[src/rtl/video_native_pkg.sv]
// Shared types for the native video transmitter: controller states and the
// per-axis timing record used to parameterise the timing generator.
package video_native_pkg;

  typedef enum logic [2:0] {
    ST_IDLE  = 3'd0,
    ST_SEEK  = 3'd1,
    ST_ARMED = 3'd2,
    ST_RUN   = 3'd3,
    ST_HOLD  = 3'd4
  } state_t;

  typedef struct packed {
    logic [15:0] active;
    logic [15:0] fp;
    logic [15:0] sync;
    logic [15:0] bp;
  } axis_timing_t;

  function automatic int total_of(input axis_timing_t t);
    return int'(t.active) + int'(t.fp) + int'(t.sync) + int'(t.bp);
  endfunction

endpackage

[src/rtl/video_timing_gen.sv]
// Free-running raster counters with region flags. Counters advance only while
// i_run is high and sit at (0,0) otherwise, so every run starts at line start.
module video_timing_gen import video_native_pkg::*; #(
  parameter axis_timing_t H_TIM = '{active: 16'd1920, fp: 16'd88, sync: 16'd44, bp: 16'd148},
  parameter axis_timing_t V_TIM = '{active: 16'd1080, fp: 16'd4,  sync: 16'd5,  bp: 16'd36}
) (
  input  logic i_clk,
  input  logic i_rst,
  input  logic i_run,
  output logic o_h_sync,
  output logic o_v_sync,
  output logic o_h_act,
  output logic o_v_act,
  output logic o_first_act
);

  localparam int H_TOTAL = total_of(H_TIM);
  localparam int V_TOTAL = total_of(V_TIM);
  localparam int HW = (H_TOTAL > 1) ? $clog2(H_TOTAL) : 1;
  localparam int VW = (V_TOTAL > 1) ? $clog2(V_TOTAL) : 1;

  localparam logic [HW-1:0] H_LAST     = HW'(H_TOTAL - 1);
  localparam logic [HW-1:0] H_SYNC_END = HW'(int'(H_TIM.sync));
  localparam logic [HW-1:0] H_ACT_BEG  = HW'(int'(H_TIM.sync) + int'(H_TIM.bp));
  localparam logic [HW-1:0] H_ACT_LAST = HW'(int'(H_TIM.sync) + int'(H_TIM.bp) + int'(H_TIM.active) - 1);

  localparam logic [VW-1:0] V_LAST     = VW'(V_TOTAL - 1);
  localparam logic [VW-1:0] V_SYNC_END = VW'(int'(V_TIM.sync));
  localparam logic [VW-1:0] V_ACT_BEG  = VW'(int'(V_TIM.sync) + int'(V_TIM.bp));
  localparam logic [VW-1:0] V_ACT_LAST = VW'(int'(V_TIM.sync) + int'(V_TIM.bp) + int'(V_TIM.active) - 1);

  logic [HW-1:0] r_hcnt;
  logic [VW-1:0] r_vcnt;

  always_ff @(posedge i_clk or posedge i_rst) begin
    if (i_rst) begin
      r_hcnt <= '0;
      r_vcnt <= '0;
    end else if (!i_run) begin
      r_hcnt <= '0;
      r_vcnt <= '0;
    end else if (r_hcnt == H_LAST) begin
      r_hcnt <= '0;
      r_vcnt <= (r_vcnt == V_LAST) ? '0 : r_vcnt + VW'(1);
    end else begin
      r_hcnt <= r_hcnt + HW'(1);
    end
  end

  // Line and frame both run sync, back porch, active, front porch.
  assign o_h_sync    = (r_hcnt < H_SYNC_END);
  assign o_v_sync    = (r_vcnt < V_SYNC_END);
  assign o_h_act     = (r_hcnt >= H_ACT_BEG) && (r_hcnt <= H_ACT_LAST);
  assign o_v_act     = (r_vcnt >= V_ACT_BEG) && (r_vcnt <= V_ACT_LAST);
  assign o_first_act = (r_hcnt == H_ACT_BEG) && (r_vcnt == V_ACT_BEG);

endmodule

[src/rtl/video_native_tx.sv]
// Pixel stream to native video (hsync/vsync/de/data) transmitter. Locks the
// stream to the raster on start-of-frame and flags underflow and misalignment.
module video_native_tx import video_native_pkg::*; #(
  parameter int DSIZE    = 24,
  parameter int H_ACTIVE = 1920,
  parameter int H_FP     = 88,
  parameter int H_SYNC   = 44,
  parameter int H_BP     = 148,
  parameter int V_ACTIVE = 1080,
  parameter int V_FP     = 4,
  parameter int V_SYNC   = 5,
  parameter int V_BP     = 36,
  parameter bit HS_POL   = 1'b1,
  parameter bit VS_POL   = 1'b1
) (
  input  logic             pclk,
  input  logic             prst,
  input  logic             enable,
  input  logic             s_valid,
  output logic             s_ready,
  input  logic [DSIZE-1:0] s_data,
  input  logic             s_sof,
  output logic             vsync,
  output logic             hsync,
  output logic             de,
  output logic [DSIZE-1:0] data,
  output logic             underflow,
  output logic             frame_err,
  output state_t           dbg_state
);

  localparam axis_timing_t H_TIM = '{active: 16'(H_ACTIVE), fp: 16'(H_FP),
                                     sync: 16'(H_SYNC), bp: 16'(H_BP)};
  localparam axis_timing_t V_TIM = '{active: 16'(V_ACTIVE), fp: 16'(V_FP),
                                     sync: 16'(V_SYNC), bp: 16'(V_BP)};

  state_t           r_state;
  state_t           w_state_nxt;
  logic             w_run;
  logic             w_h_sync;
  logic             w_v_sync;
  logic             w_h_act;
  logic             w_v_act;
  logic             w_first;
  logic             w_act;
  logic             w_sof_ok;
  logic             w_ready;
  logic             w_take;
  logic             w_de;
  logic             w_uf;
  logic             w_fe;
  logic             r_vsync;
  logic             r_hsync;
  logic             r_de;
  logic [DSIZE-1:0] r_data;
  logic             r_uf;
  logic             r_fe;

  assign w_run = enable && (r_state != ST_IDLE);

  video_timing_gen #(
    .H_TIM (H_TIM),
    .V_TIM (V_TIM)
  ) u_timing (
    .i_clk       (pclk),
    .i_rst       (prst),
    .i_run       (w_run),
    .o_h_sync    (w_h_sync),
    .o_v_sync    (w_v_sync),
    .o_h_act     (w_h_act),
    .o_v_act     (w_v_act),
    .o_first_act (w_first)
  );

  assign w_act    = w_h_act && w_v_act;
  assign w_sof_ok = s_valid && s_sof;

  always_ff @(posedge pclk or posedge prst) begin
    if (prst) r_state <= ST_IDLE;
    else      r_state <= w_state_nxt;
  end

  // A beat transfers on a rising edge where s_valid and s_ready are both high.
  // s_ready may depend on s_valid/s_sof in the same cycle (a beat that would
  // misalign the frame is refused) but s_valid never waits on s_ready.
  always_comb begin
    w_state_nxt = r_state;
    w_ready     = 1'b0;
    w_take      = 1'b0;
    w_de        = 1'b0;
    w_uf        = 1'b0;
    w_fe        = 1'b0;
    if (!enable) begin
      w_state_nxt = ST_IDLE;
    end else begin
      case (r_state)
        ST_IDLE: w_state_nxt = ST_SEEK;
        ST_SEEK: begin
          if (w_sof_ok) w_state_nxt = ST_ARMED;
          else          w_ready     = 1'b1;
        end
        ST_ARMED, ST_HOLD: begin
          // Both wait for the frame's first active slot to take the held SOF beat.
          if (w_act && w_first) begin
            w_de = 1'b1;
            if (w_sof_ok) begin
              w_ready     = 1'b1;
              w_take      = 1'b1;
              w_state_nxt = ST_RUN;
            end else begin
              w_fe        = 1'b1;
              w_state_nxt = ST_SEEK;
            end
          end else if (w_act && (r_state == ST_HOLD)) begin
            w_de = 1'b1;
          end
        end
        ST_RUN: begin
          if (w_act) begin
            w_de = 1'b1;
            if (!s_valid) begin
              w_ready = 1'b1;
              w_uf    = 1'b1;
            end else if (s_sof != w_first) begin
              w_fe        = 1'b1;
              w_state_nxt = w_first ? ST_SEEK : ST_HOLD;
            end else begin
              w_ready = 1'b1;
              w_take  = 1'b1;
            end
          end
        end
        default: w_state_nxt = ST_IDLE;
      endcase
    end
  end

  always_ff @(posedge pclk or posedge prst) begin
    if (prst) begin
      r_hsync <= !HS_POL;
      r_vsync <= !VS_POL;
      r_de    <= 1'b0;
      r_data  <= '0;
      r_uf    <= 1'b0;
      r_fe    <= 1'b0;
    end else begin
      r_hsync <= (w_run && w_h_sync) ? HS_POL : !HS_POL;
      r_vsync <= (w_run && w_v_sync) ? VS_POL : !VS_POL;
      r_de    <= w_de;
      r_data  <= w_take ? s_data : '0;
      r_uf    <= w_uf;
      r_fe    <= w_fe;
    end
  end

  assign s_ready   = w_ready;
  assign hsync     = r_hsync;
  assign vsync     = r_vsync;
  assign de        = r_de;
  assign data      = r_data;
  assign underflow = r_uf;
  assign frame_err = r_fe;
  assign dbg_state = r_state;

endmodule

[config.mk]
export PLATFORM = ihp-sg13g2
export DESIGN_NAME = video_native_tx
export DESIGN_NICKNAME = d
export VERILOG_FILES = /design/src/rtl/video_native_pkg.sv /design/src/rtl/video_timing_gen.sv /design/src/rtl/video_native_tx.sv
export SDC_FILE = /design/constraint.sdc
export NUM_CORES = 1
export LEC_CHECK = 0
export BUFFER_PORTS_ARGS = -buffer_cell sg13g2_buf_2
export CAP_MARGIN = 25
export CORE_MARGIN = 20
export CORE_UTILIZATION = 25
export CTS_CLUSTER_DIAMETER = 80
export DETAILED_ROUTE_END_ITERATION = 8
export SYNTH_ARGS = -nofsm -noshare
export SYNTH_HDL_FRONTEND = slang
export SYNTH_HIERARCHICAL = 1
export SYNTH_SLANG_ARGS = --single-unit
export TNS_END_PERCENT = 20
[constraint.sdc]
create_clock -name pclk -period 1.8 [get_ports pclk]
set_input_delay 0.27 -clock pclk [delete_from_list [all_inputs] [get_ports pclk]]
set_output_delay 0.27 -clock pclk [all_outputs]
set_load 0.01 [all_outputs]
==> flow_summary.toml, run 1 <==
[status]
status = "finished clean"

[drt]
drtPass1Iterations = 4
antenna_left = 0
num_vias = 2400
wire_per_inst_um = 24.6
avgViaCountPerCell = 6.06
first_iter_violations = 89
post-route-drc-count = 0
routed_wirelength_um = 9730

[power]
leakage_nw = 906
power_density_nw_per_um2 = 404
power.total_w = 0.00244
peakVddDrop_mv = 4.78

[clock_network]
clkTransAtPathRegs_ns = 0.03
numCtsBuffers = 9
clk_latency_ns = 0.17
htree_levels = 3
cts-root-buf = "buf_8"
cts_tree = "done"
ctsHoldBuffers = 0
clockBufferDepth = 2
clock-sinks = 55

[critical_path]
crit_type = "flop to output pin"
critPathSlowestCell = "dfrbpq_1"
start_kind = "flop"
cpPeakStageDelay_ns = 0.24
worstPathArrival_ns = 1.44
cp_cell_sequence = "nor4_2 > a21oi_1 > nand2b_1 > a22oi_1 > and3_2 > nand3_1 > a21oi_1 > buf_2"
cp_common_cell = "a21oi_1"
cp.required_ns = 1.53
crit_fanout = 8
r2r-start = "u_timing/r_vcnt[0]"
critPathLaunch = "u_timing/r_vcnt[0]"
crit_path_end_kind = "output pin"

[synthesis]
synth_xor_area_share_pct = 3.63
synth_comb_area_leader = "simple AND/OR/NAND/NOR gates"
synth_compound_area_share_pct = 13.5
syn_avg_cell_area_um2 = 16.9
postSynthCellCount = 307
synth_cell_type_count = 34
synth_area_um2 = 5200
yosysSeqAreaShare_pct = 51.8
synth-simple-area-share_pct = 21.7
syn-num-nets = 336
synth-seq-cells = 55
synth_mux_area_share_pct = 0.698
yosys_warnings = 4

[min_path]
hp-class = "input port to flop"
hold_start = "s_data[23]"

[grt]
grt_overflow_total = 0
antenna_found_initial = 0
first_global_vias = 2424
grt_start_max_net_pins = 9
grt_pass1_wl_um = 15200
grt.total_usage_pct = 3.83

[sta]
max_slew.worst_pin.slew_ns = 0.365
period_needed_ns = 1.71
setup_viol = 0
max_slew_margin_pct = 85.4
drv_fanout = 0
fin_setup_tns_ns = 0
layout_worst_path_cycle_share_pct = 95.1
hold_viol = 0
whs_ns = 0.239
slew_violations = 0
fin_skew_ns = 0.00216
max_freq_mhz = 584

[placed_design]
port-buffer-count = 61
place_congestion = 0.515
hpwl_um = 7770

[floorplan]
fp.dieH_um = 184
die-width_um = 184
start_util_pct = 25.8
io_pins = 62
rows = 37
tap_cells = 0
core_um2 = 20100
die-area_um2 = 33900

[finish]
drive_above_1_share_pct = 27.3
syn_to_final_growth_pct = 15.9
n_antenna_cell = 0
finish.utilization_pct = 29.9
nets = 426

[run]
maxCapViolCount = 0
layout make-up:
type / instances / area [um2]
Multi-Input combinational cell: 197 / 2090
Fill cell: 1361 / 14100
Clock inverter: 1 / 5.44
Sequential cell: 55 / 2690
Inverter: 39 / 214
Clock buffer: 9 / 212
Timing Repair Buffer: 95 / 815
worst max-delay path: cells and delay by family (launching register included):
kind	cells	cell delay, ns
compound gates	3	0.36
simple gates	4	0.55
buf+inv	1	0.12
flops	1	0.24
routing by layer:
layer | vias up | part of all wire (%) | GRT usage [%] | wire, um
Metal1 | 1261 | - | - | -
Metal2 | 1086 | 51 | 9.47 | 4980
Metal3 | 51 | 47 | 6.20 | 4590
Metal4 | 2 | 1.5 | 0 | 149
Metal5 | - | 0.051 | 0 | 5
kinds of logic (layout without fill, tap and decap cells):
logic type / after synthesis / in the layout
buffers and inverters: 55 / 144
XOR/XNOR: 13 / 13
AND/OR/NAND/NOR: 119 / 119
multiplexers: 2 / 2
AO/OA/AOI/OAI: 63 / 63
flip-flops: 55 / 55
state kept, by name (all words and copies together) (netlist names):
name / cells
hsync: 1
data: 24
underflow: 1
vsync: 1
de: 1
dbg_state: 3
frame_err: 1
u_timing/r_vcnt: 11
u_timing/r_hcnt: 12
what timing repair did:
action,CTS,global route
pin swaps,0,3
setup endpoints to repair,1,22
setup buffers,0,4
resized for setup,1,7
layout by cell type (no fill, tap or decap):
cell	Yosys	final
a22oi_1	2	2
nand2b_1	2	2
nand2_1	14	13
a21oi_1	21	21
xnor2_1	8	8
or3_2	1	1
a221oi_1	2	2
and2_1	7	7
nor3_2	2	5
and3_1	3	2
dfrbpq_1	55	55
or4_1	1	1
nand2_2	0	1
inv_1	39	39
o21ai_1	16	16
and4_1	4	4
a21oi_2	20	20
nor2_2	2	2
nor3_1	13	10
inv_2	0	1
buf_2	3	65
nor2_1	28	28
a21o_1	2	2
nor2b_1	4	4
buf_8	6	9
nand3_1	14	14
buf_1	4	29
nor4_1	6	5
and3_2	0	1
nor4_2	1	2
or2_1	2	2
nand4_1	9	9
xor2_1	5	5
or3_1	3	3
nand3b_1	3	3
buf_4	3	1
mux2_1	2	2
worst paths after layout:
path | end | slack, ns | cells past startpoint
worst min-delay path | data[23] | 0.24 | 3
max in group asynchronous | u_timing/r_vcnt[9] | 1.04 | 3
worst max-delay path | s_ready | 0.09 | 8
worst min register to register | u_timing/r_hcnt[0] | 0.34 | 1
min in group asynchronous | u_timing/r_hcnt[11] | 0.48 | 2
worst max register to register | data[1] | 0.11 | 10
cell usage after synthesis:
| library cell | instances | area share (%) |
|---|---|---|
| nand4_1 | 9 | 1.9 |
| and4_1 | 4 | 1.1 |
| a221oi_1 | 2 | 0.56 |
| buf_2 | 3 | 0.52 |
| nor2_2 | 2 | 0.42 |
| xor2_1 | 5 | 1.4 |
| buf_1 | 4 | 0.56 |
| nor4_1 | 6 | 1.3 |
| nor3_1 | 13 | 2.3 |
| a21o_1 | 2 | 0.49 |
| or3_1 | 3 | 0.73 |
| nor3_2 | 2 | 0.63 |
| a21oi_1 | 21 | 3.7 |
| dfrbpq_1 | 55 | 52 |
| o21ai_1 | 16 | 2.8 |
| xnor2_1 | 8 | 2.2 |
| nand3_1 | 14 | 2.4 |
| and2_1 | 7 | 1.2 |
| buf_4 | 3 | 0.84 |
| nand3b_1 | 3 | 0.73 |
| or2_1 | 2 | 0.35 |
| mux2_1 | 2 | 0.70 |
| nand2b_1 | 2 | 0.35 |
| or4_1 | 1 | 0.28 |
| and3_1 | 3 | 0.73 |
| a21oi_2 | 20 | 5.6 |
| nand2_1 | 14 | 2.0 |
| nor2_1 | 28 | 3.9 |
| nor2b_1 | 4 | 0.70 |
| nor4_2 | 1 | 0.42 |
| a22oi_1 | 2 | 0.42 |
| buf_8 | 6 | 2.7 |
| or3_2 | 1 | 0.28 |
| inv_1 | 39 | 4.1 |
report_power, final:
group / internal (W) / switching [W] / total (W)
clock: 0.000370 / 0.000282 / 0.000652
sequential: 0.00167 / 0.00000744 / 0.00167
combinational: 0.0000424 / 0.0000689 / 0.000111
metrics by stage:
| step | instance area, um2 | instances | worst slack [ns] |
|---|---|---|---|
| after detailed placement | 5740 | 382 | 0.0876 |
| final | 6030 | 396 | 0.0880 |
| after CTS | 5960 | 392 | 0.00411 |
| after global routing | 6030 | 396 | -0.00808 |
| after floorplan | 5200 | 307 | 0.244 |
| after global placement | 5740 | 382 | 0.149 |
(Power assumes the default switching activity.)
==> inputs of run 2 (changes only) <==
==> constraint.sdc (replaced) <==
create_clock -name pclk -period 1.8 [get_ports pclk]
set_input_delay 0.09 -clock pclk [delete_from_list [all_inputs] [get_ports pclk]]
set_output_delay 0.09 -clock pclk [all_outputs]
set_load 0.01 [all_outputs]
==> run 2 against run 1 <==
Net effect:
- final cell count stayed put
- global-route usage increased by 0.16 points
- sequential cell count unchanged
- non-clock buffer count stayed put
- core utilization shrank 0.063 points
- fmax rose by 2.0%
- clock power about the same
==> flow_summary.toml, run 2 (same netlist as run 1, synthesis figures left out) <==
[sta]
max_slew_margin_pct = 84.1
max_freq_mhz = 596
hold_viol = 0
rsz0062_at_grt = "true"
max_slew.worst_pin.slew_ns = 0.399
period_needed_ns = 1.68
setup_viol = 0
layout_worst_path_cycle_share_pct = 93.2
fin_skew_ns = 0.00563
whs_ns = 0.0586
timing.final.ws_setup_ns = 0.122
slew_violations = 0
drv_fanout = 0

[critical_path]
cp.required_ns = 1.85
critPathSlowestCell = "dfrbpq_1"
cp_num_cells = 10
cpPeakStageDelay_ns = 0.24
crit_type = "flop to flop"
r2r-end = "data[14]"
reg2reg_slack_ns = 0.12
cp_cell_sequence = "nor4_2 > a21oi_1 > nand2b_1 > a22oi_1 > nand3_1 > nor2_2 > nand4_1 > buf_2 > buf_1 > a21oi_2"
cp_top_family = "simple AND/OR/NAND/NOR gates"
crit_path_end_kind = "flop"
reg2reg_depth = 10
start_kind = "flop"
crit_buf_inv = 2
r2r-start = "u_timing/r_vcnt[0]"
worstPathArrival_ns = 1.73
crit_fanout = 8

[grt]
first_global_vias = 2420
grt_pass1_wl_um = 15700
antenna_found_initial = 0
grt_overflow_total = 0
grt_start_max_net_pins = 9
grt.total_usage_pct = 3.99

[drt]
drtPass1Iterations = 4
first_iter_violations = 183
wire_per_inst_um = 25.8
routed_wirelength_um = 10200
post-route-drc-count = 0
avgViaCountPerCell = 6.17
antenna_left = 0
num_vias = 2445

[status]
status = "finished clean"

[finish]
nets = 426
final_common_cell = "buf_2"
drive_above_1_share_pct = 26.3
syn_to_final_growth_pct = 15.7
largest_reg_flops = 24
nFillCells = 1367
n_antenna_cell = 0
final_cell_mix = "buf_2 (65), dfrbpq_1 (55), inv_1 (40)"
fin_cells = 396

[clock_network]
clockBufferDepth = 2
clkTransAtPathRegs_ns = 0.03
cts-root-buf = "buf_8"
htree_levels = 3
clock-sinks = 55
ctsHoldBuffers = 0
numCtsBuffers = 9
cts_tree = "done"
clk_latency_ns = 0.18

[min_path]
hp-class = "input port to flop"
holdPathStages = 3
hold_start = "s_data[20]"
min_to = "data[20]"

[run]
maxCapViolCount = 0

[floorplan]
die-area_um2 = 33900
tap_cells = 0
core_um2 = 20100
die-width_um = 184
io_pins = 62
rows = 37
start_util_pct = 25.8
fp.dieH_um = 184

[placed_design]
port-buffer-count = 61
placed_cells = 384
dpl_worst_slack_ns = 0.0932
place_congestion = 0.514
hpwl_um = 8080

[power]
power_density_nw_per_um2 = 405
peakVddDrop_mv = 3.84
leakage_nw = 904
## run 2: cell types whose count changed in the layout (fill, tap and decap cells not counted), moves of 2 or more
cell / previous run / this run
nor3_1: 10 / 13
nor3_2: 5 / 2
buf_1: 29 / 27
buf_4: 1 / 3
## run 2: metal layers
metal / global-route usage, % / wire length, um / part of all wire, % / up-vias
Metal5: 0 / 0 / 0 / -
Metal1: - / - / - / 1260
Metal4: 0 / 173 / 1.7 / 0
Metal3: 6.46 / 4760 / 47 / 48
Metal2: 9.87 / 5290 / 52 / 1137
## run 2: power breakdown
group	switching, W	internal, W	total (W)
Sequential	0.00000763	0.00167	0.00167
Clock	0.000280	0.000370	0.000650
Combinational	0.0000709	0.0000431	0.000114
## run 2: how the worst max path moves through the flow
stage / to / slack, ns / start
after floorplan: data[10] / 0.24 / u_timing/r_vcnt[4]
after global placement: data[23] / 0.15 / u_timing/r_vcnt[0]
after detailed placement: data[1] / 0.09 / u_timing/r_vcnt[0]
after CTS: data[1] / 0.07 / u_timing/r_vcnt[0]
after global routing: s_ready / -0.03 / u_timing/r_vcnt[0]
final: data[14] / 0.12 / u_timing/r_vcnt[0]
## run 2: what timing repair did
item                                    4_1_cts  5_1_grt
setup buffers                                 0        2
gates resized for setup                       0        4
endpoints found under the setup margin        0       21
## run 2: worst min-delay path: cells and delay by family
kind | cells | cell delay, ns
AOI/OAI and AO/OA | 1 | 0.02
buffers and inverters | 2 | 0.10
## run 2: stage by stage
step                power [W]  TNS [ns]  util, %  cell area, um2
global route          0.00250   -0.0872     29.9            6020
detailed placement    0.00181         0     28.6            5770
CTS                   0.00246         0     29.7            5980
finish                0.00244         0     29.9            6020
global placement      0.00180         0     28.6            5770
floorplan             0.00175         0        -            5200
## run 2: area by class of cell
class | count | area (um2) | share of cell area, %
clock buffer | 9 | 212 | 3.53
timing repair buffer | 95 | 829 | 13.8
clock inverter | 1 | 5.44 | 0.0904
inverter | 39 | 212 | 3.53
multi-input combinational | 197 | 2060 | 34.3
sequential | 55 | 2690 | 44.8
==> inputs of run 3 (changes only) <==
--- a/config.mk
+++ b/config.mk
@@ -11,6 +11,7 @@
 export CORE_UTILIZATION = 25
 export CTS_CLUSTER_DIAMETER = 80
 export DETAILED_ROUTE_END_ITERATION = 8
+export REMOVE_ABC_BUFFERS = 1
 export SYNTH_ARGS = -nofsm -noshare
 export SYNTH_HDL_FRONTEND = slang
 export SYNTH_HIERARCHICAL = 1
==> run 3 against run 2 <==
Net effect:
- die area is the same
- cell area grew 0.36%
- combinational power hardly changed
- critical endpoint is now data[23]
==> flow_summary.toml, run 3 (same netlist as run 1, synthesis figures left out) <==
[status]
status = "finished clean"

[finish]
finish.utilization_pct = 30.0
nets = 425
syn_to_final_growth_pct = 16.1
fin_cells = 395
n_antenna_cell = 0
nFillCells = 1352
seqCellArea_um2 = 2700
multi_input_area_um2 = 2080
fin_area_um2 = 6040
final_common_cell = "buf_2"
final_cell_mix = "buf_2 (63), dfrbpq_1 (54), inv_1 (40)"
drive_above_1_share_pct = 26.8
largest_reg_flops = 24

[grt]
grt_overflow_total = 0
antenna_found_initial = 0
grt.total_usage_pct = 3.96
first_global_vias = 2423
grt_start_max_net_pins = 9
grt_pass1_wl_um = 15400

[drt]
wire_per_inst_um = 25.1
avgViaCountPerCell = 6.03
routed_wirelength_um = 9920
drtPass1Iterations = 4
antenna_left = 0
first_iter_violations = 57
post-route-drc-count = 0
num_vias = 2382

[sta]
max_slew_margin_pct = 83.5
layout_worst_path_cycle_share_pct = 93.0
rsz0062_at_grt = "false"
timing.final.ws_setup_ns = 0.126
drv_fanout = 0
whs_ns = 0.0618
slew_violations = 0
max_freq_mhz = 597
period_needed_ns = 1.67
fin_skew_ns = 0.00266
setup_viol = 0
hold_viol = 0
max_slew.worst_pin.slew_ns = 0.413

[power]
leakage_nw = 905
peakVddDrop_mv = 6.60
power_density_nw_per_um2 = 404

[critical_path]
cp.required_ns = 1.85
critPathLaunch = "u_timing/r_vcnt[1]"
crit_path_end_kind = "flop"
reg2reg_slack_ns = 0.13
critPathSlowestCell = "dfrbpq_2"
crit_buf_inv = 2
cpPeakStageDelay_ns = 0.22
reg2reg_depth = 10
cp_top_family = "simple AND/OR/NAND/NOR gates"
crit_fanout = 8
r2r-end = "data[23]"
r2r-start = "u_timing/r_vcnt[1]"
cp_common_cell = "a21oi_1"
endpoint = "data[23]"
cp_num_cells = 10
crit_type = "flop to flop"
worstPathArrival_ns = 1.72
cp_cell_sequence = "nor4_2 > a21oi_1 > nand2b_1 > a22oi_1 > nand3_1 > nor2_2 > nand4_1 > buf_8 > buf_1 > a21oi_1"
start_kind = "flop"

[min_path]
hp-class = "input port to flop"

[placed_design]
place_congestion = 0.524
hpwl_um = 7920
placed_cells = 382
placed_cell_area_um2 = 5760
port-buffer-count = 61
dpl_worst_slack_ns = 0.0348

[floorplan]
die-width_um = 184
core_um2 = 20100
die-area_um2 = 33900
io_pins = 62
tap_cells = 0
fp.dieH_um = 184
start_util_pct = 25.8
rows = 37

[run]
maxCapViolCount = 0

[clock_network]
clk_latency_ns = 0.18
ctsHoldBuffers = 0
numCtsBuffers = 9
cts-root-buf = "buf_8"
clockBufferDepth = 2
cts_tree = "done"
clkTransAtPathRegs_ns = 0.03
clock-sinks = 55
htree_levels = 3
[run 3: how the worst min path moves through the flow]
stage	from	to	slack, ns	cells past startpoint
after global routing	s_data[10]	data[10]	0.05	3
after global placement	s_data[1]	data[1]	0.24	3
after CTS	s_data[2]	data[2]	0.05	3
final	s_data[2]	data[2]	0.06	3
after detailed placement	s_data[1]	data[1]	0.24	3
after floorplan	s_valid	underflow	0.15	1
[run 3: layout make-up]
type,instances,area share [%]
Sequential cell,55,44.6
Multi-Input combinational cell,197,34.4
Timing Repair Buffer,94,13.8
Clock buffer,9,3.51
Inverter,39,3.51
Clock inverter,1,0.0901
[run 3: per-stage QoR]
step	TNS (ns)	power, W
floorplan	-16.09	0.00174
global placement	0	0.00180
detailed placement	0	0.00180
CTS	0	0.00246
global route	0	0.00252
finish	0	0.00244
[run 3: repair_timing]
action / in CTS / in global routing
resized for setup: 0 / 5
setup endpoints to repair: 0 / 24
setup buffers: 0 / 3
[run 3: layer usage]
metal	wire, um	up-vias	track usage, %
Metal2	4920	1106	9.16
Metal4	90	0	0
Metal5	0	-	0
Metal1	-	1255	-
Metal3	4910	21	6.91
[run 3: worst min-delay path: cells and delay by family]
kind | cells | cell delay, ns
compound gates | 1 | 0.03
buf+inv | 2 | 0.09
[run 3: power by group]
part	switching [W]	total [W]	internal, W
registers	0.00000800	0.00167	0.00167
clock network	0.000284	0.000655	0.000370
logic	0.0000705	0.000113	0.0000424
total	0.000363	0.00244	0.00208
